$ cat config.mk
export PLATFORM = ihp-sg13g2
export DESIGN_NAME = pipeline_mem_arbiter
export DESIGN_NICKNAME = d
export VERILOG_FILES = /design/src/rtl/pipeline_mem_arbiter.sv
export SDC_FILE = /design/constraint.sdc
export NUM_CORES = 1
export LEC_CHECK = 0
export ABC_AREA = 1
export BUFFER_PORTS_ARGS = -buffer_cell sg13g2_buf_2
export CAP_MARGIN = 20
export CORE_MARGIN = 25
export CORE_UTILIZATION = 43
export DETAILED_ROUTE_END_ITERATION = 10
export HOLD_SLACK_MARGIN = 0.03
export PLACE_DENSITY = 0.81
export SETUP_SLACK_MARGIN = 0.3
export SLEW_MARGIN = 20
export SYNTH_ARGS = -nofsm -noshare
export SYNTH_HDL_FRONTEND = slang
export SYNTH_SLANG_ARGS = --single-unit
export TNS_END_PERCENT = 5
$ cat constraint.sdc
create_clock -name clk -period 0.8 [get_ports clk]
set_input_delay 0.04 -clock clk [delete_from_list [all_inputs] [get_ports clk]]
set_output_delay 0.04 -clock clk [all_outputs]
set_load 0.03 [all_outputs]
$ cat src/rtl/pipeline_mem_arbiter.sv
// Arbitrates an instruction-fetch port and a data port onto one memory port.
// Only one memory transaction is ever outstanding. A waiting fetch is starved for at most D_STREAK_MAX data grants.
module pipeline_mem_arbiter #(
    parameter int XLEN         = 32,
    parameter int D_STREAK_MAX = 3
) (
    input  logic            clk,
    input  logic            rst_n,
    input  logic            if_req,
    input  logic [XLEN-1:0] if_addr,
    output logic            if_gnt,
    output logic            if_rvalid,
    output logic [XLEN-1:0] if_rdata,
    input  logic            d_req,
    input  logic            d_we,
    input  logic [XLEN-1:0] d_addr,
    input  logic [XLEN-1:0] d_wdata,
    input  logic [3:0]      d_be,
    output logic            d_gnt,
    output logic            d_rvalid,
    output logic [XLEN-1:0] d_rdata,
    output logic            mem_req,
    output logic            mem_we,
    output logic [XLEN-1:0] mem_addr,
    output logic [XLEN-1:0] mem_wdata,
    output logic [3:0]      mem_be,
    input  logic            mem_gnt,
    input  logic            mem_rvalid,
    input  logic [XLEN-1:0] mem_rdata,
    output logic            stall_if,
    output logic            stall_mem
);

    typedef enum logic [1:0] {
        IDLE     = 2'd0,
        WAIT_GNT = 2'd1,
        WAIT_RSP = 2'd2
    } state_t;

    localparam logic [3:0] STREAK_MAX_C = 4'(D_STREAK_MAX);

    state_t            state_r;
    state_t            state_nxt_s;
    logic              owner_data_r;
    logic              we_r;
    logic [XLEN-1:0]   addr_r;
    logic [XLEN-1:0]   wdata_r;
    logic [3:0]        be_r;
    logic [3:0]        streak_r;

    logic              any_req_s;
    logic              pick_fetch_s;
    logic              grant_s;

    assign any_req_s    = if_req | d_req;
    // Data normally wins; a fetch that has waited out the streak limit takes the next slot.
    assign pick_fetch_s = if_req && (!d_req || (streak_r >= STREAK_MAX_C));
    assign grant_s      = (state_r == IDLE) && any_req_s;

    // State register
    always_ff @(posedge clk or negedge rst_n) begin
        if (!rst_n) begin
            state_r <= IDLE;
        end else begin
            state_r <= state_nxt_s;
        end
    end

    // Next-state logic
    always_comb begin
        state_nxt_s = state_r;
        case (state_r)
            IDLE: begin
                if (any_req_s) begin
                    state_nxt_s = WAIT_GNT;
                end else begin
                    state_nxt_s = IDLE;
                end
            end
            WAIT_GNT: begin
                if (mem_gnt) begin
                    state_nxt_s = WAIT_RSP;
                end else begin
                    state_nxt_s = WAIT_GNT;
                end
            end
            WAIT_RSP: begin
                if (mem_rvalid) begin
                    state_nxt_s = IDLE;
                end else begin
                    state_nxt_s = WAIT_RSP;
                end
            end
            default: state_nxt_s = IDLE;
        endcase
    end

    // Latch the granted request and track the data-grant streak
    always_ff @(posedge clk or negedge rst_n) begin
        if (!rst_n) begin
            owner_data_r <= 1'b0;
            we_r         <= 1'b0;
            addr_r       <= '0;
            wdata_r      <= '0;
            be_r         <= 4'h0;
            streak_r     <= 4'h0;
        end else if (grant_s) begin
            if (pick_fetch_s) begin
                owner_data_r <= 1'b0;
                we_r         <= 1'b0;
                addr_r       <= if_addr;
                wdata_r      <= '0;
                be_r         <= 4'hF;
                streak_r     <= 4'h0;
            end else begin
                owner_data_r <= 1'b1;
                we_r         <= d_we;
                addr_r       <= d_addr;
                wdata_r      <= d_wdata;
                be_r         <= d_be;
                if (!if_req) begin
                    streak_r <= 4'h0;
                end else if (streak_r != 4'hF) begin
                    streak_r <= streak_r + 4'd1;
                end else begin
                    streak_r <= streak_r;
                end
            end
        end else begin
            owner_data_r <= owner_data_r;
            we_r         <= we_r;
            addr_r       <= addr_r;
            wdata_r      <= wdata_r;
            be_r         <= be_r;
            streak_r     <= streak_r;
        end
    end

    // Output decode; everything is forced low while reset is asserted
    always_comb begin
        if_gnt    = 1'b0;
        if_rvalid = 1'b0;
        if_rdata  = '0;
        d_gnt     = 1'b0;
        d_rvalid  = 1'b0;
        d_rdata   = '0;
        mem_req   = 1'b0;
        mem_we    = 1'b0;
        mem_addr  = '0;
        mem_wdata = '0;
        mem_be    = 4'h0;
        stall_if  = 1'b0;
        stall_mem = 1'b0;
        if (rst_n) begin
            mem_addr  = addr_r;
            mem_wdata = wdata_r;
            mem_be    = be_r;
            case (state_r)
                IDLE: begin
                    if (any_req_s) begin
                        if_gnt = pick_fetch_s;
                        d_gnt  = !pick_fetch_s;
                    end else begin
                        if_gnt = 1'b0;
                        d_gnt  = 1'b0;
                    end
                end
                WAIT_GNT: begin
                    mem_req = 1'b1;
                    mem_we  = we_r;
                end
                WAIT_RSP: begin
                    if (mem_rvalid) begin
                        if_rvalid = !owner_data_r;
                        d_rvalid  = owner_data_r;
                        if_rdata  = owner_data_r ? '0 : mem_rdata;
                        d_rdata   = owner_data_r ? mem_rdata : '0;
                    end else begin
                        if_rvalid = 1'b0;
                        d_rvalid  = 1'b0;
                    end
                end
                default: begin
                    mem_req = 1'b0;
                end
            endcase
            stall_if  = if_req && !if_rvalid;
            stall_mem = d_req && !d_rvalid;
        end else begin
            mem_req = 1'b0;
        end
    end

endmodule

==> flow_metrics.py, run 1 <==
metrics = {
    "run_status": {
        "status": "finished, violations left",
        "violations": "max-fanout violations, negative setup slack",
    },
    "global_routing": {
        "antenna_found_initial": 0,
        "grt_pass1_vias": 6164,
        "grt_overflow": 0,
        "grt_max_degree": 17,
        "grt_pass1_wl_mm": 48.8,
        "gr-usage-all-layers_pct": 12.1,
    },
    "power": {
        "leakagePower_nw": 440,
        "peakVddDrop_v": 0.0212,
        "p_total_mw": 21.8,
        "power_density_nw_per_um2": 1280,
    },
    "yosys": {
        "ys_types": 20,
        "syn_inst": 722,
        "syn_area_per_cell_um2": 12.0,
        "ys_seq_area_share_pct": 41.7,
        "synth_seq_cells": 74,
        "syn-cell-area_um2": 8690,
        "synth_top_cell_area_share_pct": 41.7,
        "synth_warnings": 1,
        "synth_fp_nets": 861,
        "synth_top_cell_by_area": "dfrbpq_1",
        "synth_area_leaders": "dfrbpq_1 (42%), nand2_1 (17%), inv_1 (13%)",
    },
    "cts": {
        "clockRootBuffer": "buf_8",
        "clockBufferDepth": 2,
        "clk_pin_slew_worst_paths_ns": 0.03,
        "cts_made_buffers": 17,
        "cts_tree": "done",
        "insertion_delay_ns": 0.29,
        "h-tree-depth": 4,
        "numClockSinks": 74,
    },
    "critical_path": {
        "critical-path-max-stage-delay_ns": 0.19,
        "worstPathArrival_ns": 1.20,
        "cp_max_fo": 8,
        "critical-path-top-delay-family": "simple AND/OR/NAND/NOR gates",
        "cp.required_ns": 0.76,
        "crit_slowest_cell": "dfrbpq_2",
        "startpoint_type": "register",
        "endpoint_kind": "output port",
        "path_cells": "inv_2 -> nand3_1 -> nor2_2 -> nand2_2 -> buf_4 -> buf_8 -> nor2_2 -> buf_8",
        "path_buf_inv": 4,
        "path_class": "reg2out",
    },
    "detailed_routing": {
        "vias": 6545,
        "drtIter0Drc": 575,
        "wire_per_inst_um": 30.4,
        "drtAntennaViolNets": 0,
        "routed_wl_mm": 36.5,
        "drt_pass1_iterations": 4,
        "post-route-drc-count": 0,
        "vias_per_cell": 5.45,
    },
    "die": {
        "fp.dieW_um": 192,
        "start_util_pct": 43.9,
        "io-pin-count": 279,
        "tap_cells": 0,
        "rows": 37,
        "die_h_um": 192,
        "core-area_um2": 19800,
        "dieArea_um2": 36900,
    },
    "timing": {
        "clock_skew_ns": 0.00481,
        "rsz0062_at_grt": "true",
        "whs_ns": 0.0397,
        "max_clock_freq_mhz": 808,
        "slew-limit-headroom_pct": 91.0,
        "hold_violations": 0,
        "worst_slack_ns": -0.437,
        "post-route-period-util_pct": 155,
        "worstMarginPinSlew_ns": 0.226,
        "timing.final.crit_period_ns": 1.24,
        "drv_slew": 0,
        "drv_fanout": 1,
        "setup_viol": 146,
    },
    "min_path": {
        "min_path_type": "in2reg",
    },
    "placed_design": {
        "place.gp.congestion": 0.639,
        "dp.cells": 1078,
        "pre_cts_ws_ns": -0.323,
        "port_buffers": 278,
        "dp_hpwl_mm": 22.2,
    },
    "cells_and_area": {
        "final_layout_size_suffix_gt1_share_pct": 49.4,
        "area_delta_synth_final_pct": 95.2,
        "antenna_cells": 0,
        "nets": 1326,
        "final_cells": 1200,
    },
    "run": {
        "maxCapViolCount": 0,
    },
}
## sequential cells by signal, indices dropped and copies added (netlist names)
register	flops
we_r	1
addr_r	32
streak_r	2
wdata_r	32
state_r	2
be_r	4
owner_data_r	1
## layout by cell type (no fill, tap or decap), drive strengths merged
master         n
dfrbpq        74
a22oi          1
nand2        206
nor2          73
a21oi          4
nor4           1
nor3           2
inv          219
and2           1
buf          434
nand4          1
o21ai         38
dlygate4sd3   79
nand3         67
## power by group
group	total [mW]	internal [mW]	switching [mW]
sequential	8.26	7.54	0.718
clock	4.50	3.14	1.36
combinational	9.02	4.68	4.34
total	21.8	15.4	6.42
## Yosys cell counts
library cell and count:
buf_8 15, a21oi_1 4, buf_1 10, nand3_1 67, and2_1 1, nand2_1 201
buf_2 14, nor2_2 61, nand2_2 5, inv_1 210, nand4_1 1, inv_2 2
dfrbpq_1 74, o21ai_1 38, nor3_1 2, nor2_1 12, inv_4 1, a22oi_1 1
nor4_1 1, buf_4 2
## routing by layer
layer	GRT usage, %	wire length [µm]
Metal4	1.23	3220
Metal2	32.0	18600
Metal3	17.0	14600
Metal5	0	18
## layout make-up
cell class                      instances  area (µm²)
Timing Repair Buffer                  487        7630
Sequential cell                        74        3690
Multi-Input combinational cell        394        3500
Fill cell                             596        2840
Inverter                              213        1290
Clock buffer                           26         815
Clock inverter                          6        32.7
## stage by stage
stage / TNS, ns / util (%) / instance area [µm²]
2_1_floorplan: -2.67 / - / 8730
3_3_place_gp: -11.07 / 60.6 / 12000
3_5_place_dp: -24.90 / 60.8 / 12000
4_1_cts: -33.30 / 83.1 / 16500
5_1_grt: -45.01 / 85.6 / 17000
6_report: -36.25 / 85.6 / 17000
## cell families (layout without fill, tap and decap cells)
kind of cell    after synthesis  count (layout)  share of synthesized area [%]
compound gates               43              43                           4.51
buf+inv                     254             732                           20.2
flops                        74              74                           41.7
simple gates                351             351                           33.6
## path summary, 6_finish.rpt
check	depth (start not counted)	from	slack (ns)	end
max in group asynchronous	3	rst_n	0.38	addr_r[8]
worst min register to register	2	we_r	0.29	we_r
worst min-delay path	5	if_addr[5]	0.04	addr_r[5]
worst max register to register	8	state_r[1]	-0.19	wdata_r[4]
worst max-delay path	8	state_r[0]	-0.44	if_rdata[11]
min in group asynchronous	2	rst_n	0.08	wdata_r[10]
## what timing repair did
item / 4_1_cts / 5_1_grt
resized for setup: 358 / 104
endpoints found under the setup margin: 219 / 214
setup buffers: 10 / 1
hold endpoints to repair: 70 / 1
pin swaps: 5 / 18
hold buffers: 78 / 1
## worst register-to-register path, stage delays in order (launching register included)
cell	delay, ns
dfrbpq_2	0.19
nor2_2	0.06
o21ai_1	0.12
buf_2	0.12
buf_8	0.08
buf_16	0.08
buf_8	0.09
nand2_2	0.04
o21ai_1	0.08
No activity file was read; power rests on OpenSTA's default activity.
==> inputs of run 2 (changes only) <==
Clock period 0.8 ns to 1.1 ns, I/O delays scaled along.
==> run 2 against run 1 <==
Compared with the run above:
- first-iteration DRC count shrank 33%
- cell area shrank 11%
- flip-flop and latch count is the same
- wire length shrank 12%
- cell count shrank 2.0%
- the run still ends with max-fanout violations, negative setup slack unresolved
- largest cell class unchanged
- global-route usage shrank 1.2 points
- non-clock buffer count shrank 24
- utilization shrank 9.1 points
- clock skew shrank 0.0030 ns
==> flow_metrics.py, run 2 (synthesis results as in run 1) <==
metrics = {
    "cells_and_area": {
        "final_cell_mix": "buf_2 (234), inv_1 (213), nand2_1 (195)",
        "antenna_cells": 0,
        "final_cells": 1176,
        "final_common_cell": "buf_2",
        "area_delta_synth_final_pct": 74.4,
        "nets": 1302,
        "final_util_pct": 76.5,
        "top_regs": "addr_r x32, wdata_r x32, be_r x4",
        "final_layout_size_suffix_gt1_share_pct": 37.7,
        "final_area_um2": 15200,
    },
    "detailed_routing": {
        "routed_wl_mm": 32.1,
        "drtIter0Drc": 385,
        "post-route-drc-count": 0,
        "drtAntennaViolNets": 0,
        "drt_pass1_iterations": 4,
        "wire_per_inst_um": 27.3,
        "vias_per_cell": 5.03,
        "wl_metal4_mm": 1.38,
        "metal3WireLength_mm": 13.7,
        "drt-metal2-wl_mm": 17.0,
        "vias": 5914,
    },
    "cts": {
        "h-tree-depth": 4,
        "cts_tree": "done",
        "clk_pin_slew_worst_paths_ns": 0.03,
        "clockBufferDepth": 2,
        "cts_made_buffers": 17,
        "numClockSinks": 74,
        "insertion_delay_ns": 0.29,
        "clockRootBuffer": "buf_8",
    },
    "run_status": {
        "status": "finished, violations left",
        "violations": "max-fanout violations, negative setup slack",
    },
    "critical_path": {
        "cp_max_fo": 5,
        "cp.required_ns": 1.04,
        "path_class": "reg2out",
        "path_cells": "inv_2 -> nand3_1 -> nor2_2 -> nand2_2 -> buf_8 -> buf_8 -> nor2_2 -> buf_8",
        "critical-path-top-delay-family": "simple AND/OR/NAND/NOR gates",
        "r2r_start": "state_r[0]",
        "reg2reg_depth": 9,
        "rrSetupSlack_ns": 0.02,
        "timing.critical_path.mode_cell": "buf_8",
        "endpoint_kind": "output port",
        "r2r_end": "we_r",
        "startpoint_type": "register",
        "path_buf_inv": 4,
        "crit_slowest_cell": "dfrbpq_2",
        "critical-path-max-stage-delay_ns": 0.19,
        "worstPathArrival_ns": 1.28,
    },
    "power": {
        "peakVddDrop_v": 0.0217,
        "power_density_nw_per_um2": 913,
        "p_total_mw": 13.8,
        "leakagePower_nw": 472,
    },
    "placed_design": {
        "place.gp.congestion": 0.642,
        "dp.cells": 1052,
        "port_buffers": 278,
        "dp_hpwl_mm": 21.8,
        "place_area_um2": 11500,
        "pre_cts_ws_ns": 0.0271,
    },
    "die": {
        "start_util_pct": 43.9,
        "io-pin-count": 279,
        "dieArea_um2": 36900,
        "core-area_um2": 19800,
        "tap_cells": 0,
        "fp.dieW_um": 192,
        "die_h_um": 192,
        "rows": 37,
    },
    "global_routing": {
        "grt_pass1_wl_mm": 44.2,
        "gr-usage-all-layers_pct": 10.9,
        "antenna_found_initial": 0,
        "grt_max_degree": 17,
        "grt_overflow": 0,
        "grt_pass1_vias": 5763,
    },
    "timing": {
        "whs_ns": 0.0421,
        "drv_slew": 0,
        "post-route-period-util_pct": 122,
        "hold_violations": 0,
        "timing.final.crit_period_ns": 1.34,
        "max_clock_freq_mhz": 747,
        "rsz0062_at_grt": "true",
        "worstMarginPinSlew_ns": 0.203,
        "slew-limit-headroom_pct": 91.9,
        "drv_fanout": 1,
        "worst_slack_ns": -0.239,
        "fin_setup_tns_ns": -12.19,
        "setup_viol": 70,
        "clock_skew_ns": 0.00184,
    },
    "run": {
        "maxCapViolCount": 0,
    },
    "min_path": {
        "hold_depth": 5,
        "min_path_type": "in2reg",
        "min_from": "d_addr[4]",
        "hold_end": "addr_r[4]",
    },
}
run 2: how the worst max path moves through the flow:
stage                     start          end  slack (ns)  cells after the start
global route         state_r[0]  d_rdata[18]       -0.33                      8
CTS                  state_r[0]  d_rdata[11]       -0.20                      8
finish               state_r[0]  d_rdata[18]       -0.24                      8
global placement    streak_r[0]   addr_r[29]        0.07                      7
floorplan           streak_r[0]       if_gnt        0.24                      6
detailed placement   state_r[1]  wdata_r[15]        0.03                      7
run 2: timing repair:
item	4_1_cts	5_1_grt
pin swaps	8	14
setup buffers	18	4
setup endpoints to repair	196	206
hold buffers	70	0
endpoints found under the hold margin	70	0
gates resized for setup	147	83
run 2: layout make-up:
class	count	area (µm²)
multi-input cells	394	3380
clock inverters	6	32.7
flip-flops and latches	74	3630
clock buffers	26	815
repair buffers	463	6110
fillers	830	4650
inverters	213	1180
run 2: per-layer routing:
metal / vias up / global-route usage (%) / part of all wire (%)
Metal1: 3010 / - / -
Metal4: 0 / 0.450 / 4.3
Metal2: 2703 / 28.3 / 53
Metal5: - / 0 / 0
Metal3: 201 / 16.2 / 43
run 2: power breakdown:
group	internal [mW]	total, mW	switching, mW
Clock	2.28	3.22	0.941
Combinational	2.12	4.78	2.66
Sequential	5.39	5.83	0.447
Total	9.79	13.8	4.05
run 2: worst min-delay path, delay by kind of cell:
| kind | cells | cell delay [ns] |
|---|---|---|
| and+or+nand+nor | 3 | 0.16 |
| buffers and inverters | 2 | 0.09 |
==> inputs of run 3 (changes only) <==
Clock period 1.1 ns to 1.21 ns, I/O delays scaled along.
==> run 3 against run 2 <==
Compared with the run above:
- the flow still finishes with violations (max-fanout violations, negative setup slack)
- wire length shrank 3.0%
- sequential power shrank 9.6%
- clock power shrank 13%
- worst setup slack gained 0.18 ns
- worst hold slack lost 0.0042 ns
- die area is the same
- utilization shrank 3.2 points
- non-clock buffer count shrank 5
- critical path type unchanged
- largest cell class unchanged
==> flow_metrics.py, run 3 (synthesis results as in run 1) <==
metrics = {
    "cells_and_area": {
        "fill_cells": 850,
        "final_cells": 1162,
        "final_layout_size_suffix_gt1_share_pct": 36.3,
        "final_cell_mix": "buf_2 (248), inv_1 (214), nand2_1 (200)",
        "top_regs": "addr_r x32, wdata_r x32, be_r x4",
        "area_delta_synth_final_pct": 67.2,
        "final_common_cell": "buf_2",
        "antenna_cells": 0,
        "nets": 1297,
    },
    "timing": {
        "post-route-period-util_pct": 105,
        "worst_slack_ns": -0.0634,
        "max_clock_freq_mhz": 785,
        "rsz0062_at_grt": "true",
        "clock_skew_ns": 0.0142,
        "slew-limit-headroom_pct": 92.2,
        "drv_fanout": 1,
        "hold_violations": 0,
        "worstMarginPinSlew_ns": 0.196,
        "timing.final.crit_period_ns": 1.27,
        "drv_slew": 0,
        "setup_viol": 61,
    },
    "die": {
        "tap_cells": 0,
        "dieArea_um2": 36900,
        "die_h_um": 192,
        "core-area_um2": 19800,
        "fp.dieW_um": 192,
        "start_util_pct": 43.9,
        "io-pin-count": 279,
        "rows": 37,
    },
    "detailed_routing": {
        "routed_wl_mm": 31.1,
        "drtIter0Drc": 383,
        "vias": 5916,
        "drtAntennaViolNets": 0,
        "post-route-drc-count": 0,
        "drt_pass1_iterations": 5,
        "wire_per_inst_um": 26.8,
        "vias_per_cell": 5.09,
    },
    "global_routing": {
        "grt_pass1_vias": 5795,
        "antenna_found_initial": 0,
        "gr-usage-all-layers_pct": 10.9,
        "grt_pass1_wl_mm": 44.2,
        "grt_overflow": 0,
        "grt_max_degree": 17,
    },
    "critical_path": {
        "cp.required_ns": 1.15,
        "cp_max_fo": 5,
        "path_cells": "inv_2 -> nand3_1 -> nor2_2 -> nand2_2 -> buf_2 -> buf_2 -> nor2_2 -> buf_8",
        "crit_slowest_cell": "dfrbpq_2",
        "endpoint_kind": "output port",
        "path_class": "reg2out",
        "critical-path-max-stage-delay_ns": 0.19,
        "worstPathArrival_ns": 1.21,
        "startpoint_type": "register",
    },
    "cts": {
        "clk_pin_slew_worst_paths_ns": 0.03,
        "clockRootBuffer": "buf_8",
        "clockBufferDepth": 2,
        "insertion_delay_ns": 0.30,
        "h-tree-depth": 4,
        "cts_tree": "done",
        "cts_made_buffers": 17,
        "numClockSinks": 74,
    },
    "placed_design": {
        "dp.cells": 1050,
        "port_buffers": 278,
        "pre_cts_ws_ns": 0.0918,
        "place.gp.congestion": 0.652,
        "dp_hpwl_mm": 21.6,
    },
    "power": {
        "leakagePower_nw": 494,
        "power_density_nw_per_um2": 828,
        "peakVddDrop_v": 0.0174,
    },
    "run": {
        "maxCapViolCount": 0,
    },
    "run_status": {
        "status": "finished, violations left",
        "violations": "max-fanout violations, negative setup slack",
    },
    "min_path": {
        "min_path_type": "in2async",
    },
}
run 3: final timing paths:
kind	slack (ns)	startpoint	depth (start not counted)	endpoint
max	-0.06	state_r[0]	8	if_rdata[17]
min	0.04	rst_n	1	owner_data_r
max reg2reg	0.10	state_r[0]	9	we_r
min reg2reg	0.29	wdata_r[13]	2	wdata_r[13]
max in group asynchronous	0.51	rst_n	5	wdata_r[8]
min in group clk	0.04	d_addr[19]	5	addr_r[19]
run 3: metal layers:
layer	routed length [µm]	share of wire [%]	track usage (%)
Metal4	1810	5.8	0.693
Metal5	0	0	0
Metal3	13100	42	16.0
Metal2	16200	52	28.5
run 3: final cells by class:
class / instances / area, µm² / share of cell area, %
inverter: 213 / 1180 / 8.09
clock inverter: 6 / 32.7 / 0.225
multi-input combinational: 394 / 3340 / 23.0
sequential: 74 / 3630 / 25.0
clock buffer: 17 / 749 / 5.16
timing repair buffer: 458 / 5600 / 38.5
run 3: through the flow:
step                      instance area, µm²  utilization, %  hold slack, ns  total power [mW]  setup TNS, ns
after floorplan                         8700               -           0.141              7.58              0
after global placement                 11400            57.7           0.227              8.68              0
after detailed placement               11400            57.7           0.236              8.78              0
after CTS                              14400            72.8          0.0301              12.0          -2.15
after global routing                   14500            73.4          0.0301              12.6          -8.98
final                                  14500            73.4          0.0379              12.0          -1.94
run 3: critical path, delay by kind of cell (launching register included):
kind,cells,cell delay [ns]
flops,1,0.19
buf+inv,4,0.32
simple gates,4,0.40
run 3: power breakdown:
| part | total (mW) | internal, mW | switching (mW) |
|---|---|---|---|
| clock network | 2.80 | 1.99 | 0.814 |
| registers | 5.27 | 4.90 | 0.377 |
| logic | 3.96 | 1.63 | 2.33 |
| total | 12.0 | 8.51 | 3.52 |
run 3: timing repair:
item                                   in CTS  in global routing
gates resized for setup                   142                 16
hold buffers                               69                  1
setup buffers                              18                  1
endpoints found under the hold margin      70                  1
pin swaps                                   9                 10
cloned                                      0                  0
setup endpoints to repair                 156                180
